**src/rtl/mdu_seq.sv**
```systemverilog
// Iterative MIPS multiply/divide unit owning HI/LO; N+2 cycle latency for mult/div.
// Define MDU_MADD_EN to enable madd/maddu (ops 110/111) accumulating into {hi,lo}.
module mdu_seq #(
  parameter int N = 32
) (
  input  logic         clk,
  input  logic         rst_n,
  input  logic         start,
  input  logic [2:0]   op,
  input  logic [N-1:0] a,
  input  logic [N-1:0] b,
  input  logic         flush,
  output logic         busy,
  output logic         done,
  output logic         dbz,
  output logic [N-1:0] hi,
  output logic [N-1:0] lo
);

  localparam int CW = $clog2(N);
  localparam logic [2:0] OP_MTHI = 3'b100;
  localparam logic [2:0] OP_MTLO = 3'b101;

  typedef enum logic [1:0] {IDLE, RUN, FIX} state_t;

  state_t         state_reg;
  logic [CW-1:0]  cnt_reg;
  logic           prep_reg;
  logic [2:0]     op_reg;
  logic [N-1:0]   a_reg, b_reg, m_reg;
  logic [2*N-1:0] p_reg;
  logic [N-1:0]   hi_reg, lo_reg;
  logic           busy_reg, done_reg, dbz_reg;

  logic           is_div, is_signed, a_neg, b_neg, dbz_hit, launch;
  logic [N-1:0]   a_abs, b_abs, quot_fix, rem_fix;
  logic [N:0]     mul_sum, div_shift, div_diff;
  logic [2*N-1:0] mul_next, div_next, prod_signed, fix_result;

  assign is_div    = (op_reg[2:1] == 2'b01);
  assign is_signed = ~op_reg[0];
  assign a_neg     = is_signed & a_reg[N-1];
  assign b_neg     = is_signed & b_reg[N-1];
  assign a_abs     = a_neg ? -a_reg : a_reg;
  assign b_abs     = b_neg ? -b_reg : b_reg;
  assign dbz_hit   = is_div && (b_reg == '0);

  // p_reg holds {partial product, multiplier} or {remainder, dividend/quotient}
  always_comb begin
    mul_sum   = {1'b0, p_reg[2*N-1:N]} + (p_reg[0] ? {1'b0, m_reg} : '0);
    mul_next  = {mul_sum, p_reg[N-1:1]};
    div_shift = {p_reg[2*N-1:N], p_reg[N-1]};
    div_diff  = div_shift - {1'b0, m_reg};
    div_next  = div_diff[N] ? {div_shift[N-1:0], p_reg[N-2:0], 1'b0}
                            : {div_diff[N-1:0],  p_reg[N-2:0], 1'b1};
  end

  assign prod_signed = (a_neg ^ b_neg) ? -p_reg : p_reg;
  assign quot_fix    = (a_neg ^ b_neg) ? -p_reg[N-1:0] : p_reg[N-1:0];
  assign rem_fix     = a_neg ? -p_reg[2*N-1:N] : p_reg[2*N-1:N];

  always_comb begin
    fix_result = prod_signed;
    if (is_div)
      fix_result = dbz_hit ? {a_reg, {N{1'b1}}} : {rem_fix, quot_fix};
`ifdef MDU_MADD_EN
    else if (op_reg[2])
      fix_result = {hi_reg, lo_reg} + prod_signed;
`endif
  end

  always_comb begin
    launch = ~op[2];
`ifdef MDU_MADD_EN
    if (op[2:1] == 2'b11) launch = 1'b1;
`endif
  end

  always_ff @(posedge clk or negedge rst_n) begin
    if (!rst_n) begin
      state_reg <= IDLE;
      cnt_reg   <= '0;
      prep_reg  <= 1'b0;
      op_reg    <= '0;
      a_reg     <= '0;
      b_reg     <= '0;
      m_reg     <= '0;
      p_reg     <= '0;
      hi_reg    <= '0;
      lo_reg    <= '0;
      busy_reg  <= 1'b0;
      done_reg  <= 1'b0;
      dbz_reg   <= 1'b0;
    end else begin
      done_reg <= 1'b0;
      dbz_reg  <= 1'b0;
      if (flush && state_reg != IDLE) begin
        state_reg <= IDLE;
        busy_reg  <= 1'b0;
        prep_reg  <= 1'b0;
      end else begin
        case (state_reg)
          IDLE: begin
            if (start) begin
              if (op == OP_MTHI) begin
                hi_reg <= a;
              end else if (op == OP_MTLO) begin
                lo_reg <= a;
              end else if (launch) begin
                op_reg    <= op;
                a_reg     <= a;
                b_reg     <= b;
                cnt_reg   <= CW'(N-1);
                prep_reg  <= 1'b1;
                busy_reg  <= 1'b1;
                state_reg <= RUN;
              end
            end
          end
          RUN: begin
            // RUN opens with one operand-conditioning cycle before the N iterations
            if (prep_reg) begin
              m_reg    <= is_div ? b_abs : a_abs;
              p_reg    <= {{N{1'b0}}, (is_div ? a_abs : b_abs)};
              prep_reg <= 1'b0;
            end else begin
              p_reg <= is_div ? div_next : mul_next;
              if (cnt_reg == '0) state_reg <= FIX;
              else cnt_reg <= cnt_reg - CW'(1);
            end
          end
          FIX: begin
            {hi_reg, lo_reg} <= fix_result;
            done_reg  <= 1'b1;
            dbz_reg   <= dbz_hit;
            busy_reg  <= 1'b0;
            state_reg <= IDLE;
          end
          default: state_reg <= IDLE;
        endcase
      end
    end
  end

  assign busy = busy_reg;
  assign done = done_reg;
  assign dbz  = dbz_reg;
  assign hi   = hi_reg;
  assign lo   = lo_reg;

endmodule

```
**config.mk**
```make
export PLATFORM = asap7
export DESIGN_NAME = mdu_seq
export DESIGN_NICKNAME = d
export VERILOG_FILES = /design/src/rtl/mdu_seq.sv
export SDC_FILE = /design/constraint.sdc
export NUM_CORES = 1
export LEC_CHECK = 0
export ABC_AREA = 1
export BUFFER_PORTS_ARGS = -buffer_cell BUFx2_ASAP7_75t_R
export CAP_MARGIN = 20
export CORE_ASPECT_RATIO = 0.75
export CORE_MARGIN = 0.75
export CORE_UTILIZATION = 50
export CORNER = TC
export DETAILED_ROUTE_END_ITERATION = 16
export PLACE_DENSITY = 0.75
export SLEW_MARGIN = 20
export SYNTH_ARGS = -nofsm -noshare
export SYNTH_HDL_FRONTEND = slang
export SYNTH_SLANG_ARGS = --single-unit
```
**constraint.sdc**
```tcl
# times in ps, capacitances in fF
create_clock -name clk -period 536 [get_ports clk]
set_input_delay 53.6 -clock clk [delete_from_list [all_inputs] [get_ports clk]]
set_output_delay 53.6 -clock clk [all_outputs]
set_load 10 [all_outputs]
```
### Yosys cells after proc, flatten, opt, wreduce, memory -nomap -nowiden

Index checks and enable logic that the tools add are counted.

* logic and storage cells: 113
* bits of input ports: 71
* output and inout bits: 67
* register bits: 237

* bitwise operators: 8
* reductions and logical operators: 19
* equality and inequality tests: 18
* mux-type cells: 47
* add/subtract/negate cells: 8

Operators by type and width (count)
* 32-bit two-way mux: 12
* 64-bit two-way mux: 6
* 32-bit negation: 4
* 32-bit one-hot mux with 2 select lines: 2
* 64-bit negation: 1
* 32-bit by 32-bit adder with 33-bit output: 1
* 33-bit by 32-bit subtractor with 33-bit output: 1
* 32-bit logical NOT: 1
* 5-bit two-way mux: 6
* 3-bit != test (second input constant): 6
* 2-bit != test (second input constant): 8
* 5-bit AND reduction: 3
* 2-bit two-way mux: 7
* 6-bit AND reduction: 2
* 1-bit two-way mux: 10
* 5-bit one-hot mux with 2 select lines: 1
* 8-bit AND reduction: 1
* 3-bit == test (second input constant): 2
* 2-bit nonzero test: 3
* 3-bit nonzero test: 2
* 5-bit logical NOT: 1
* 1-bit NOT: 5
* 5-bit by 1-bit subtractor with 5-bit output (second input constant): 1
* 1-bit one-hot mux with 2 select lines: 2
* other kinds (10): 12

### Longest topological paths before layout

Gate-level depths: netlist (run 1).

* depth in word-level cells: 7
* gate-level depth with buffers: 16
* depth with buffers taken out: 15

### Worst setup path after synthesis (run 1)

Ideal clock, no wire load.

* kind: register to register
* start point: register p_reg[0]
* end point: register p_reg[53]
* slack: 100.9 ps
* buffers on the path: 2
* arrival time: 406.8 ps
* cell stages (with the launch flop): 16
* clock period less this slack: 435.1 ps
* setup time: 28.3 ps
* data required time: 507.7 ps
* cells stage by stage: DFFASRHQNx1 > BUFx12f > BUFx4f > NOR2x1 > NAND2x1 > FAx1 > NAND3x1 > NOR2x1 > OAI21x1 > NOR2x1 > OAI21x1 > NAND2x1 > XOR2x2 > NOR2x1 > AOI21x1 > OAI21x1

* cells in the longest elaborated chain, start to end: 4

Ends and longest elaborated chain
* start, declared: line 31 `logic [2*N-1:0] p_reg;`
* start signal, assigned: line 124 `p_reg <= {{N{1'b0}}, (is_div ? a_abs : b_abs)};`
* start signal, assigned: line 127 `p_reg <= is_div ? div_next : mul_next;`
* 32-bit two-way mux: line 50 `mul_sum = {1'b0, p_reg[2*N-1:N]} + (p_reg[0] ? {1'b0, m_reg} : '0);`
* 32-bit by 32-bit adder with 33-bit output: line 50
* 64-bit two-way mux: line 127
* 64-bit two-way mux: line 122 `if (prep_reg) begin`

Every way passes these cells.
A chain may end at the register's enable or synchronous reset.

### Worst setup path in the final report (run 1)

* start point: register p_reg[0]
* end point: register p_reg[58]

The elaborated chain is that of the path after synthesis.

==> results of run 1 <==
==> synth_stat cells, drive strengths merged <==
master     number  area share
NOR3           16      0.0067
NAND2         338       0.078
XOR2          163       0.068
OAI21         295       0.090
AO31            1     0.00061
AND5            4      0.0012
BUF           204       0.047
OR3            40      0.0091
XNOR2          39       0.016
AND3           71       0.016
MAJ             2     0.00068
AO21          351       0.080
AO32            2     0.00061
OA211           1     0.00030
AOI22          49       0.019
OR4             7      0.0019
OA21          166       0.044
NAND3          35       0.015
TIEHI           1     0.00011
FA              2      0.0011
AND4           11      0.0029
AOI211          7      0.0032
NOR2          407       0.095
AND2          163       0.037
AO22            1     0.00034
INV           392       0.045
OAI22          16      0.0061
OR2             4     0.00091
OA22            1     0.00038
DFFASRHQN     237        0.23
AOI21         264       0.080
==> power by group through the flow <==
stage / Combinational (W) / Sequential, W / Clock, W
2_1_floorplan: 0.00472 / 0.00112 / 0
3_3_place_gp: 0.00522 / 0.00129 / 0
3_5_place_dp: 0.00525 / 0.00129 / 0
4_1_cts: 0.00528 / 0.00128 / 0.000403
5_1_grt: 0.00553 / 0.00131 / 0.000418
6_report: 0.00536 / 0.00129 / 0.000405
==> area by class of cell <==
cell class                      count  area (um2)
Inverter                          392       17.48
Fill cell                        4045       343.4
Clock inverter                     10       1.487
Sequential cell                   237       89.84
Timing Repair Buffer              338       27.02
Multi-Input combinational cell   2456       259.1
Tie cell                          237       10.37
Tap cell                          221       6.444
Clock buffer                       16       4.447
==> metrics by stage <==
stage	std cells	util	total power, W	area (um2)	hold WS [ps]
final	3907	0.5479	0.007062	416.2	2.289
after global routing	3907	0.5479	0.007252	416.2	0.2665
after floorplan	3526	-	0.005841	394.7	32.44
after CTS	3904	0.5476	0.006964	416.0	0.03701
after global placement	3770	0.5294	0.006515	402.1	57.71
after detailed placement	3770	0.5294	0.006546	402.1	58.01
==> worst min path at each step <==
stage	startpoint	endpoint	slack [ps]	depth (start not counted)
global placement	cnt_reg[2]	cnt_reg[2]	58	1
detailed placement	cnt_reg[2]	cnt_reg[2]	58	1
finish	a[24]	a_reg[24]	2	3
global route	a[26]	a_reg[26]	0.3	3
CTS	a[14]	a_reg[14]	0.04	3
floorplan	rst_n	a_reg[0]	32	0
==> metal layers <==
| metal | GRT usage | up-vias | routed length [um] |
|---|---|---|---|
| M7 | 0 | - | 0 |
| M6 | 0.002942 | 0 | 35 |
| M5 | 0.01440 | 20 | 156 |
| M4 | 0.07660 | 195 | 2221 |
| M3 | 0.2642 | 2884 | 4705 |
| M2 | 0.3912 | 17080 | 3909 |
| M1 | - | 11260 | - |
==> critical path, stage by stage, from the launching register on <==
cell and delay [ps]:
DFFASRHQNx1 88, BUFx6f 38, INVx2 47, AND3x1 45, NOR2x1 25, NAND2x1 30, NOR2x1 35, NAND2x1 34
NOR2x1 19, OAI21x1 19, NAND3x1 17, AOI21x1 15, AOI21x1 19, OAI21x1 14
==> cell families (layout without fill, tap and decap cells) <==
family          after synthesis  in the layout
other cells                   1            237
fa+ha+maj                     4              4
flops                       237            237
simple gates               1096           1096
buf+inv                     596            756
xor+xnor                    202            202
compound gates             1154           1154
==> what timing repair did <==
action,4_1_cts,5_1_grt
endpoints found under the hold margin,145,4
gates resized for setup,0,0
hold buffers,108,3
==> flow_metrics.tcl, run 1 <==
set metrics [dict create \
    outcome "completed" \
    gr-total-overflow 0 \
    drt_pass1_iterations 4 \
    required_ps 602 \
    drt_iter0_drc 698 \
    synth_fa_ha_area_frac 0.001745 \
    r2r_slack_ps 48 \
    die-height_um 25.51 \
    internal_power_w 0.003219 \
    chipWidth_um 33.52 \
    timing.slew.headroom 0.1016 \
    grt_start_max_net_pins 97 \
    synth.avg_cell_area_um2 0.1168 \
    drc 0 \
    synth_simple_gate_area_frac 0.2643 \
    postCtsSetupBuffers 0 \
    regToRegEndpoint "p_reg[58]" \
    antenna_left 0 \
    start_util 0.5061 \
    ir_drop_mv 8.165 \
    power_frac_comb 0.759 \
    grt_use_total 0.1517 \
    core_area_um2 759.6 \
    finalHoldViolCount 0 \
    cts_tree "built" \
    design.die.area_um2 855.1 \
    finalCritPeriodShare 0.9112 \
    ys_types 43 \
    grt_first_pass_wirelength_um 15950 \
    final-setup-viol-count 0 \
    clkTransAtPathRegs_ps 19 \
    endpoint_kind "flop" \
    finalClockSkew_ps 9.635 \
    via_per_inst 8.045 \
    htreeDepth 1 \
    port_buffers 137 \
    wl_um 11030 \
    rows 88 \
    pwr-share-clk 0.057 \
    largest_reg_flops 64 \
    tns_ps 0 \
    path_max_fanout 19 \
    r2r_start "p_reg[0]" \
    synth_seq_area_share 0.2337 \
    cts_max_path_buffers 3 \
    cts_made_buffers 15 \
    wl_per_cell_um 2.823 \
    crit_end "p_reg[58]" \
    gp_congestion 0.6695 \
    cp_data_arrival_time_ps 554 \
    hold_path.class "in -> reg" \
    antenna_cells 0 \
    drive_gt1_frac 0.2580 \
    synth_comb_area_leader "compound AO/OA/AOI/OAI gates" \
    syn-cell-area_um2 384.4 \
    ys_ff_latch 237 \
    cts_num_sinks 237 \
    pwr-share-seq 0.183 \
    final_cell_mix "NOR2x1, INVx1, AO21x1" \
    io_pins 138 \
    routed-via-count 31430 \
    p_leak_nw 306.2 \
    place_ws_ps 63.26 \
    p_per_area_nw_per_um2 16970 \
    root_buffer "BUFx8" \
    synth_compound_area_frac 0.3237 \
    nNetsFinal 3750 \
    ff2ff_path_depth 13 \
    p_sw_w 0.003843 \
    synth_xor_area_frac 0.08432 \
    tightest_slew_ps 287.5 \
    ys_warn_count 1 \
    period_minus_slack_ps 488.4 \
    startpoint "p_reg[0]" \
    synthCells 3290 \
    dp_hpwl_um 8754 \
    syn_to_final_growth_pct 8.269 \
    drv_cap 0 \
    clk_latency_ps 91 \
    fin_ws_ps 47.59 \
    crit_type "reg -> reg" \
    switching_share 0.5442 \
    first_global_vias 26260 \
    fmax_mhz 2047 \
    final_common_cell "NOR2x1" \
    slew_viol_final 0 \
    rsz0062_at_grt "no" \
    critPathLaunchType "flop" \
]
Power figures use the tool's default switching activity.
==> inputs of run 2 (changes only) <==
- BUFFER_PORTS_ARGS: -buffer_cell BUFx2_ASAP7_75t_R -> -buffer_cell BUFx4_ASAP7_75t_R
- CORE_MARGIN: 0.75 -> not set
- RECOVER_POWER: not set -> 50
==> run 2 against run 1 <==
  * The flow now finishes with violations (slew limit)
  * Largest cell class unchanged
  * Register-to-register slack worse by 9 ps
  * Die area up 3.5%
  * Non-clock buffer count down 50
  * Setup slack worse by 9.2 ps
  * Wire length up 0.19%
  * Combinational power up 1%
  * Total power up 1.1%
  * Highest routed layer unchanged
==> flow_metrics.tcl, run 2 (synthesized netlist as in run 1, its figures left out) <==
set metrics [dict create \
    drc 0 \
    drt_pass1_iterations 6 \
    finalHoldViolCount 0 \
    dp_hpwl_um 8776 \
    ir_drop_mv 6.470 \
    hold_path.class "in -> reg" \
    die-height_um 26.01 \
    tns_ps 0 \
    port_buffers 137 \
    crit_type "reg -> reg" \
    tightest_slew_ps 450.3 \
    cts_num_sinks 237 \
    rows 88 \
    core_area_um2 759.6 \
    drt_iter0_drc 699 \
    p_per_area_nw_per_um2 17140 \
    io_pins 138 \
    htreeDepth 1 \
    endpoint_kind "flop" \
    routed-via-count 31260 \
    grt_first_pass_wirelength_um 15980 \
    final_cell_mix "NOR2x1, INVx1, AO21x1" \
    critPathLaunchType "flop" \
    slew_viol_final 164 \
    largest_reg_flops 64 \
    wl_um 11050 \
    syn_to_final_growth_pct 8.303 \
    start_util 0.5061 \
    grt_use_total 0.1464 \
    place_area_um2 405.1 \
    gr-total-overflow 0 \
    stdcell_area_um2 416.3 \
    wl_per_cell_um 2.865 \
    required_ps 606 \
    p_leak_nw 310.6 \
    final-setup-viol-count 0 \
    clk_latency_ps 89 \
    cts_max_path_buffers 3 \
    period_minus_slack_ps 497.6 \
    antenna_left 0 \
    cts_tree "built" \
    fmax_mhz 2010 \
    drv_cap 0 \
    nNetsFinal 3700 \
    power.total_w 0.007137 \
    via_per_inst 8.106 \
    rsz0062_at_grt "no" \
    clkTransAtPathRegs_ps 24 \
    timing.slew.headroom -0.4071 \
    final_common_cell "NOR2x1" \
    root_buffer "BUFx8" \
    path_max_fanout 26 \
    gp_congestion 0.6648 \
    cp_data_arrival_time_ps 568 \
    cts_made_buffers 15 \
    drive_gt1_frac 0.2476 \
    grt_start_max_net_pins 160 \
    violations "slew limit" \
    antenna_cells 0 \
    design.die.area_um2 884.8 \
    outcome "finished with violations" \
    chipWidth_um 34.02 \
    finalClockSkew_ps 10.51 \
    finalCritPeriodShare 0.9283 \
    first_global_vias 26230 \
]
==> run 2: worst paths after layout <==
path                           start   endpoint  slack (ps)  cells after the start
setup / recovery           p_reg[31]  p_reg[60]          38                     16
hold / removal                 b[31]  b_reg[31]           7                      3
setup reg to reg           p_reg[31]  p_reg[60]          38                     16
hold reg to reg               lo[22]     lo[22]          58                      1
max in group asynchronous      rst_n  p_reg[38]         150                      4
min in group asynchronous      rst_n  a_reg[12]          84                      3
==> run 2: what timing repair did <==
item                                    CTS  global route
hold endpoints to repair                154             2
endpoints found under the setup margin    0            11
setup buffers                             0             0
gates resized for setup                   0             2
hold buffers                             67             1
==> run 2: routing by layer <==
layer / up-vias / wire length [um] / part of all wire / GRT usage
M1: 11160 / - / - / -
M2: 16950 / 3855 / 0.35 / 0.3673
M3: 2954 / 4701 / 0.43 / 0.2563
M4: 192 / 2353 / 0.21 / 0.08664
M5: 6 / 135 / 0.012 / 0.01223
M6: 0 / 3 / 0.00027 / 0
M7: - / 0 / 0 / 0
==> run 2: cell type report <==
class | count | area [um2]
Clock inverter | 5 | 0.5103
Clock buffer | 20 | 5.147
Timing Repair Buffer | 288 | 27.40
Tie cell | 237 | 10.37
Fill cell | 4132 | 343.3
Inverter | 392 | 17.51
Tap cell | 221 | 6.444
Multi-Input combinational cell | 2456 | 259.1
Sequential cell | 237 | 89.84
==> run 2: through the flow <==
step	instances	hold slack (ps)	setup WS, ps	util
after floorplan	3526	32.44	100.9	-
after global placement	3759	57.64	54.25	0.5334
after detailed placement	3759	58.14	49.90	0.5334
after CTS	3851	0.2904	50.71	0.5473
after global routing	3856	4.481	26.13	0.5481
final	3856	7.089	38.42	0.5481
==> run 2: power by group <==
group          switching (W)  leakage, nW  internal [W]  total, W
sequential          0.000424         41.6      0.000884   0.00131
combinational        0.00323          260       0.00219   0.00542
clock               0.000205         8.52      0.000206  0.000410
==> run 2: critical path, cell delays in order, from the launching register on <==
cell         delay (ps)
DFFASRHQNx1          78
INVx1                41
NOR2x1               26
FAx1                 49
INVx1                28
AOI21x1              19
OAI21x1              16
OAI21x1              29
NAND2x1              21
AOI21x1              18
OAI21x1              15
NAND2x1              24
BUFx6f               35
NAND2x1              18
AOI21x1              19
OAI21x1              16
NAND2x1              13
==> inputs of run 3 (changes only) <==
- CORE_UTILIZATION: 50 -> 55
- PLACE_DENSITY: 0.75 -> 0.81
- RECOVER_POWER: 50 -> not set
==> run 3 against run 2 <==
  * The flow now finishes without violations
  * Clock power fell by 4%
  * Clock skew increased by 0.34 ps
  * Total power decreased by 0.29%
  * Count of clock-buffer cells in the layout down 1
  * First-iteration DRC count increased by 4.7%
  * Critical endpoint is now p_reg[55]
  * Largest cell class unchanged
  * Largest power group unchanged
  * Highest routed layer unchanged
==> flow_metrics.tcl, run 3 (synthesized netlist as in run 1, its figures left out) <==
set metrics [dict create \
    outcome "completed" \
    first_global_vias 26560 \
    drive_gt1_frac 0.2497 \
    grt_start_max_net_pins 121 \
    crit_end "p_reg[55]" \
    core_area_um2 690.7 \
    finalCritPeriodShare 0.9077 \
    via_per_inst 8.094 \
    wl_m2_um 3576 \
    wl_um 10900 \
    final_cell_mix "NOR2x1, INVx1, AO21x1" \
    crit_type "reg -> reg" \
    cp_data_arrival_time_ps 549 \
    drt_iter0_drc 732 \
    clkTransAtPathRegs_ps 17 \
    cts_tree "built" \
    io_pins 138 \
    tightest_slew_ps 300.4 \
    gr-total-overflow 0 \
    internal_power_w 0.003274 \
    grt.busiest_layer "M2" \
    timing.slew.headroom 0.06117 \
    root_buffer "BUFx8" \
    chipWidth_um 32.53 \
    largest_reg_flops 64 \
    antenna_cells 0 \
    rows 84 \
    power_frac_comb 0.764 \
    pwr-share-seq 0.181 \
    port_buffers 137 \
    cts_resized 0 \
    final-setup-viol-count 0 \
    cp_common_cell "AOI21x1" \
    grt_use_m4 0.09737 \
    dp_hpwl_um 8755 \
    required_ps 598 \
    startpoint "p_reg[31]" \
    slowest_delay_ps 73 \
    antenna_left 0 \
    clk_latency_ps 89 \
    nNetsFinal 3710 \
    grtUsagem3 0.2798 \
    ir_drop_mv 6.083 \
    cts_num_sinks 237 \
    period_minus_slack_ps 486.5 \
    tns_ps 0 \
    place_ws_ps 62.75 \
    wl_per_cell_um 2.826 \
    grt_first_pass_wirelength_um 15940 \
    drv_cap 0 \
    r2r_slack_ps 49 \
    holdBufCountCts 69 \
    grt.m2_usage 0.3876 \
    path_max_fanout 11 \
    endpoint_kind "flop" \
    slowest_stage "DFFASRHQNx1" \
    critPathLaunchType "flop" \
    worstPathCellList "INVx1 > NOR2x1 > FAx1 > OAI21x1 > AOI21x1 > NAND2x1 > AOI21x1 > OAI21x1 > NAND2x1 > XOR2x2 > BUFx3 > AOI21x1 > AOI21x1 > OAI21x1" \
    pwr-share-clk 0.055 \
    cts_max_path_buffers 3 \
    fmax_mhz 2055 \
    fin_ws_ps 49.49 \
    finalHoldViolCount 0 \
    switching_share 0.5398 \
    routed-via-count 31210 \
    syn_to_final_growth_pct 8.447 \
    htreeDepth 1 \
    regToRegEndpoint "p_reg[55]" \
    design.die.area_um2 809.7 \
    cts_made_buffers 15 \
    rsz0062_at_grt "no" \
    gp_congestion 0.6947 \
    finalClockSkew_ps 10.85 \
    slew_viol_final 0 \
    final_common_cell "NOR2x1" \
    p_per_area_nw_per_um2 17070 \
    grt_use_total 0.1587 \
    start_util 0.5565 \
    drc 0 \
    wl_m3_um 4655 \
    postCtsSetupBuffers 0 \
    wl_m4_um 2453 \
    final_util 0.6035 \
    p_sw_w 0.003841 \
    r2r_start "p_reg[31]" \
    ff2ff_path_depth 14 \
    p_leak_nw 311.0 \
    hold_path.class "in -> async" \
    die-height_um 24.90 \
    drt_pass1_iterations 4 \
]
==> run 3: changes by cell type in the layout (fill, tap and decap cells not counted) <==
cell	change
INVx6	-2
BUFx4	+30
BUFx2	-32
BUFx6f	+4
INVx4	+1
BUFx3	+13
INVx2	+1
CKINVDCx5p33	+1
BUFx8	-3
BUFx24	-3
==> run 3: worst max-delay path, delay by kind of cell (launching register included) <==
family	cells	cell delay, ps
XOR/XNOR	1	51
adder cells (fa/ha/maj)	1	47
AND/OR/NAND/NOR	3	61
flip-flops	1	73
AO/OA/AOI/OAI	7	138
buffers and inverters	2	81
==> run 3: per-layer routing <==
| metal | vias to the layer above | part of all wire |
|---|---|---|
| M7 | - | 0 |
| M6 | 0 | 0.0017 |
| M5 | 18 | 0.018 |
| M4 | 229 | 0.23 |
| M3 | 3078 | 0.43 |
| M2 | 16710 | 0.33 |
| M1 | 11180 | - |
==> run 3: per-stage QoR <==
step	hold WS [ps]	cells	total power, W	cell area [um2]
2_1_floorplan	32.44	3526	0.005841	394.7
3_3_place_gp	57.52	3761	0.006555	405.8
3_5_place_dp	58.35	3761	0.006596	405.8
4_1_cts	2.720	3855	0.006996	416.4
5_1_grt	4.859	3856	0.007289	416.9
6_report	2.375	3856	0.007116	416.9
==> run 3: area by class of cell <==
| cell class | instances | area (um2) |
|---|---|---|
| Clock buffer | 19 | 4.768 |
| Clock inverter | 6 | 0.7727 |
| Fill cell | 3626 | 273.9 |
| Inverter | 392 | 17.48 |
| Multi-Input combinational cell | 2456 | 259.1 |
| Sequential cell | 237 | 89.84 |
| Tap cell | 211 | 6.153 |
| Tie cell | 237 | 10.37 |
| Timing Repair Buffer | 298 | 28.39 |
==> run 3: power by group through the flow <==
stage / clock (W) / combinational (W) / sequential [W]
global placement: 0 / 0.00527 / 0.00128
CTS: 0.000389 / 0.00533 / 0.00127
floorplan: 0 / 0.00472 / 0.00112
finish: 0.000393 / 0.00544 / 0.00128
detailed placement: 0 / 0.00531 / 0.00129
global route: 0.000406 / 0.00559 / 0.00130
==> run 3: worst min path at each step <==
stage	start	endpoint	slack [ps]	cells after the start
2_1_floorplan	rst_n	a_reg[0]	32	0
3_3_place_gp	cnt_reg[2]	cnt_reg[2]	58	1
3_5_place_dp	lo[15]	lo[15]	58	1
4_1_cts	flush	done	3	3
5_1_grt	flush	done	5	3
6_report	rst_n	lo[17]	2	3
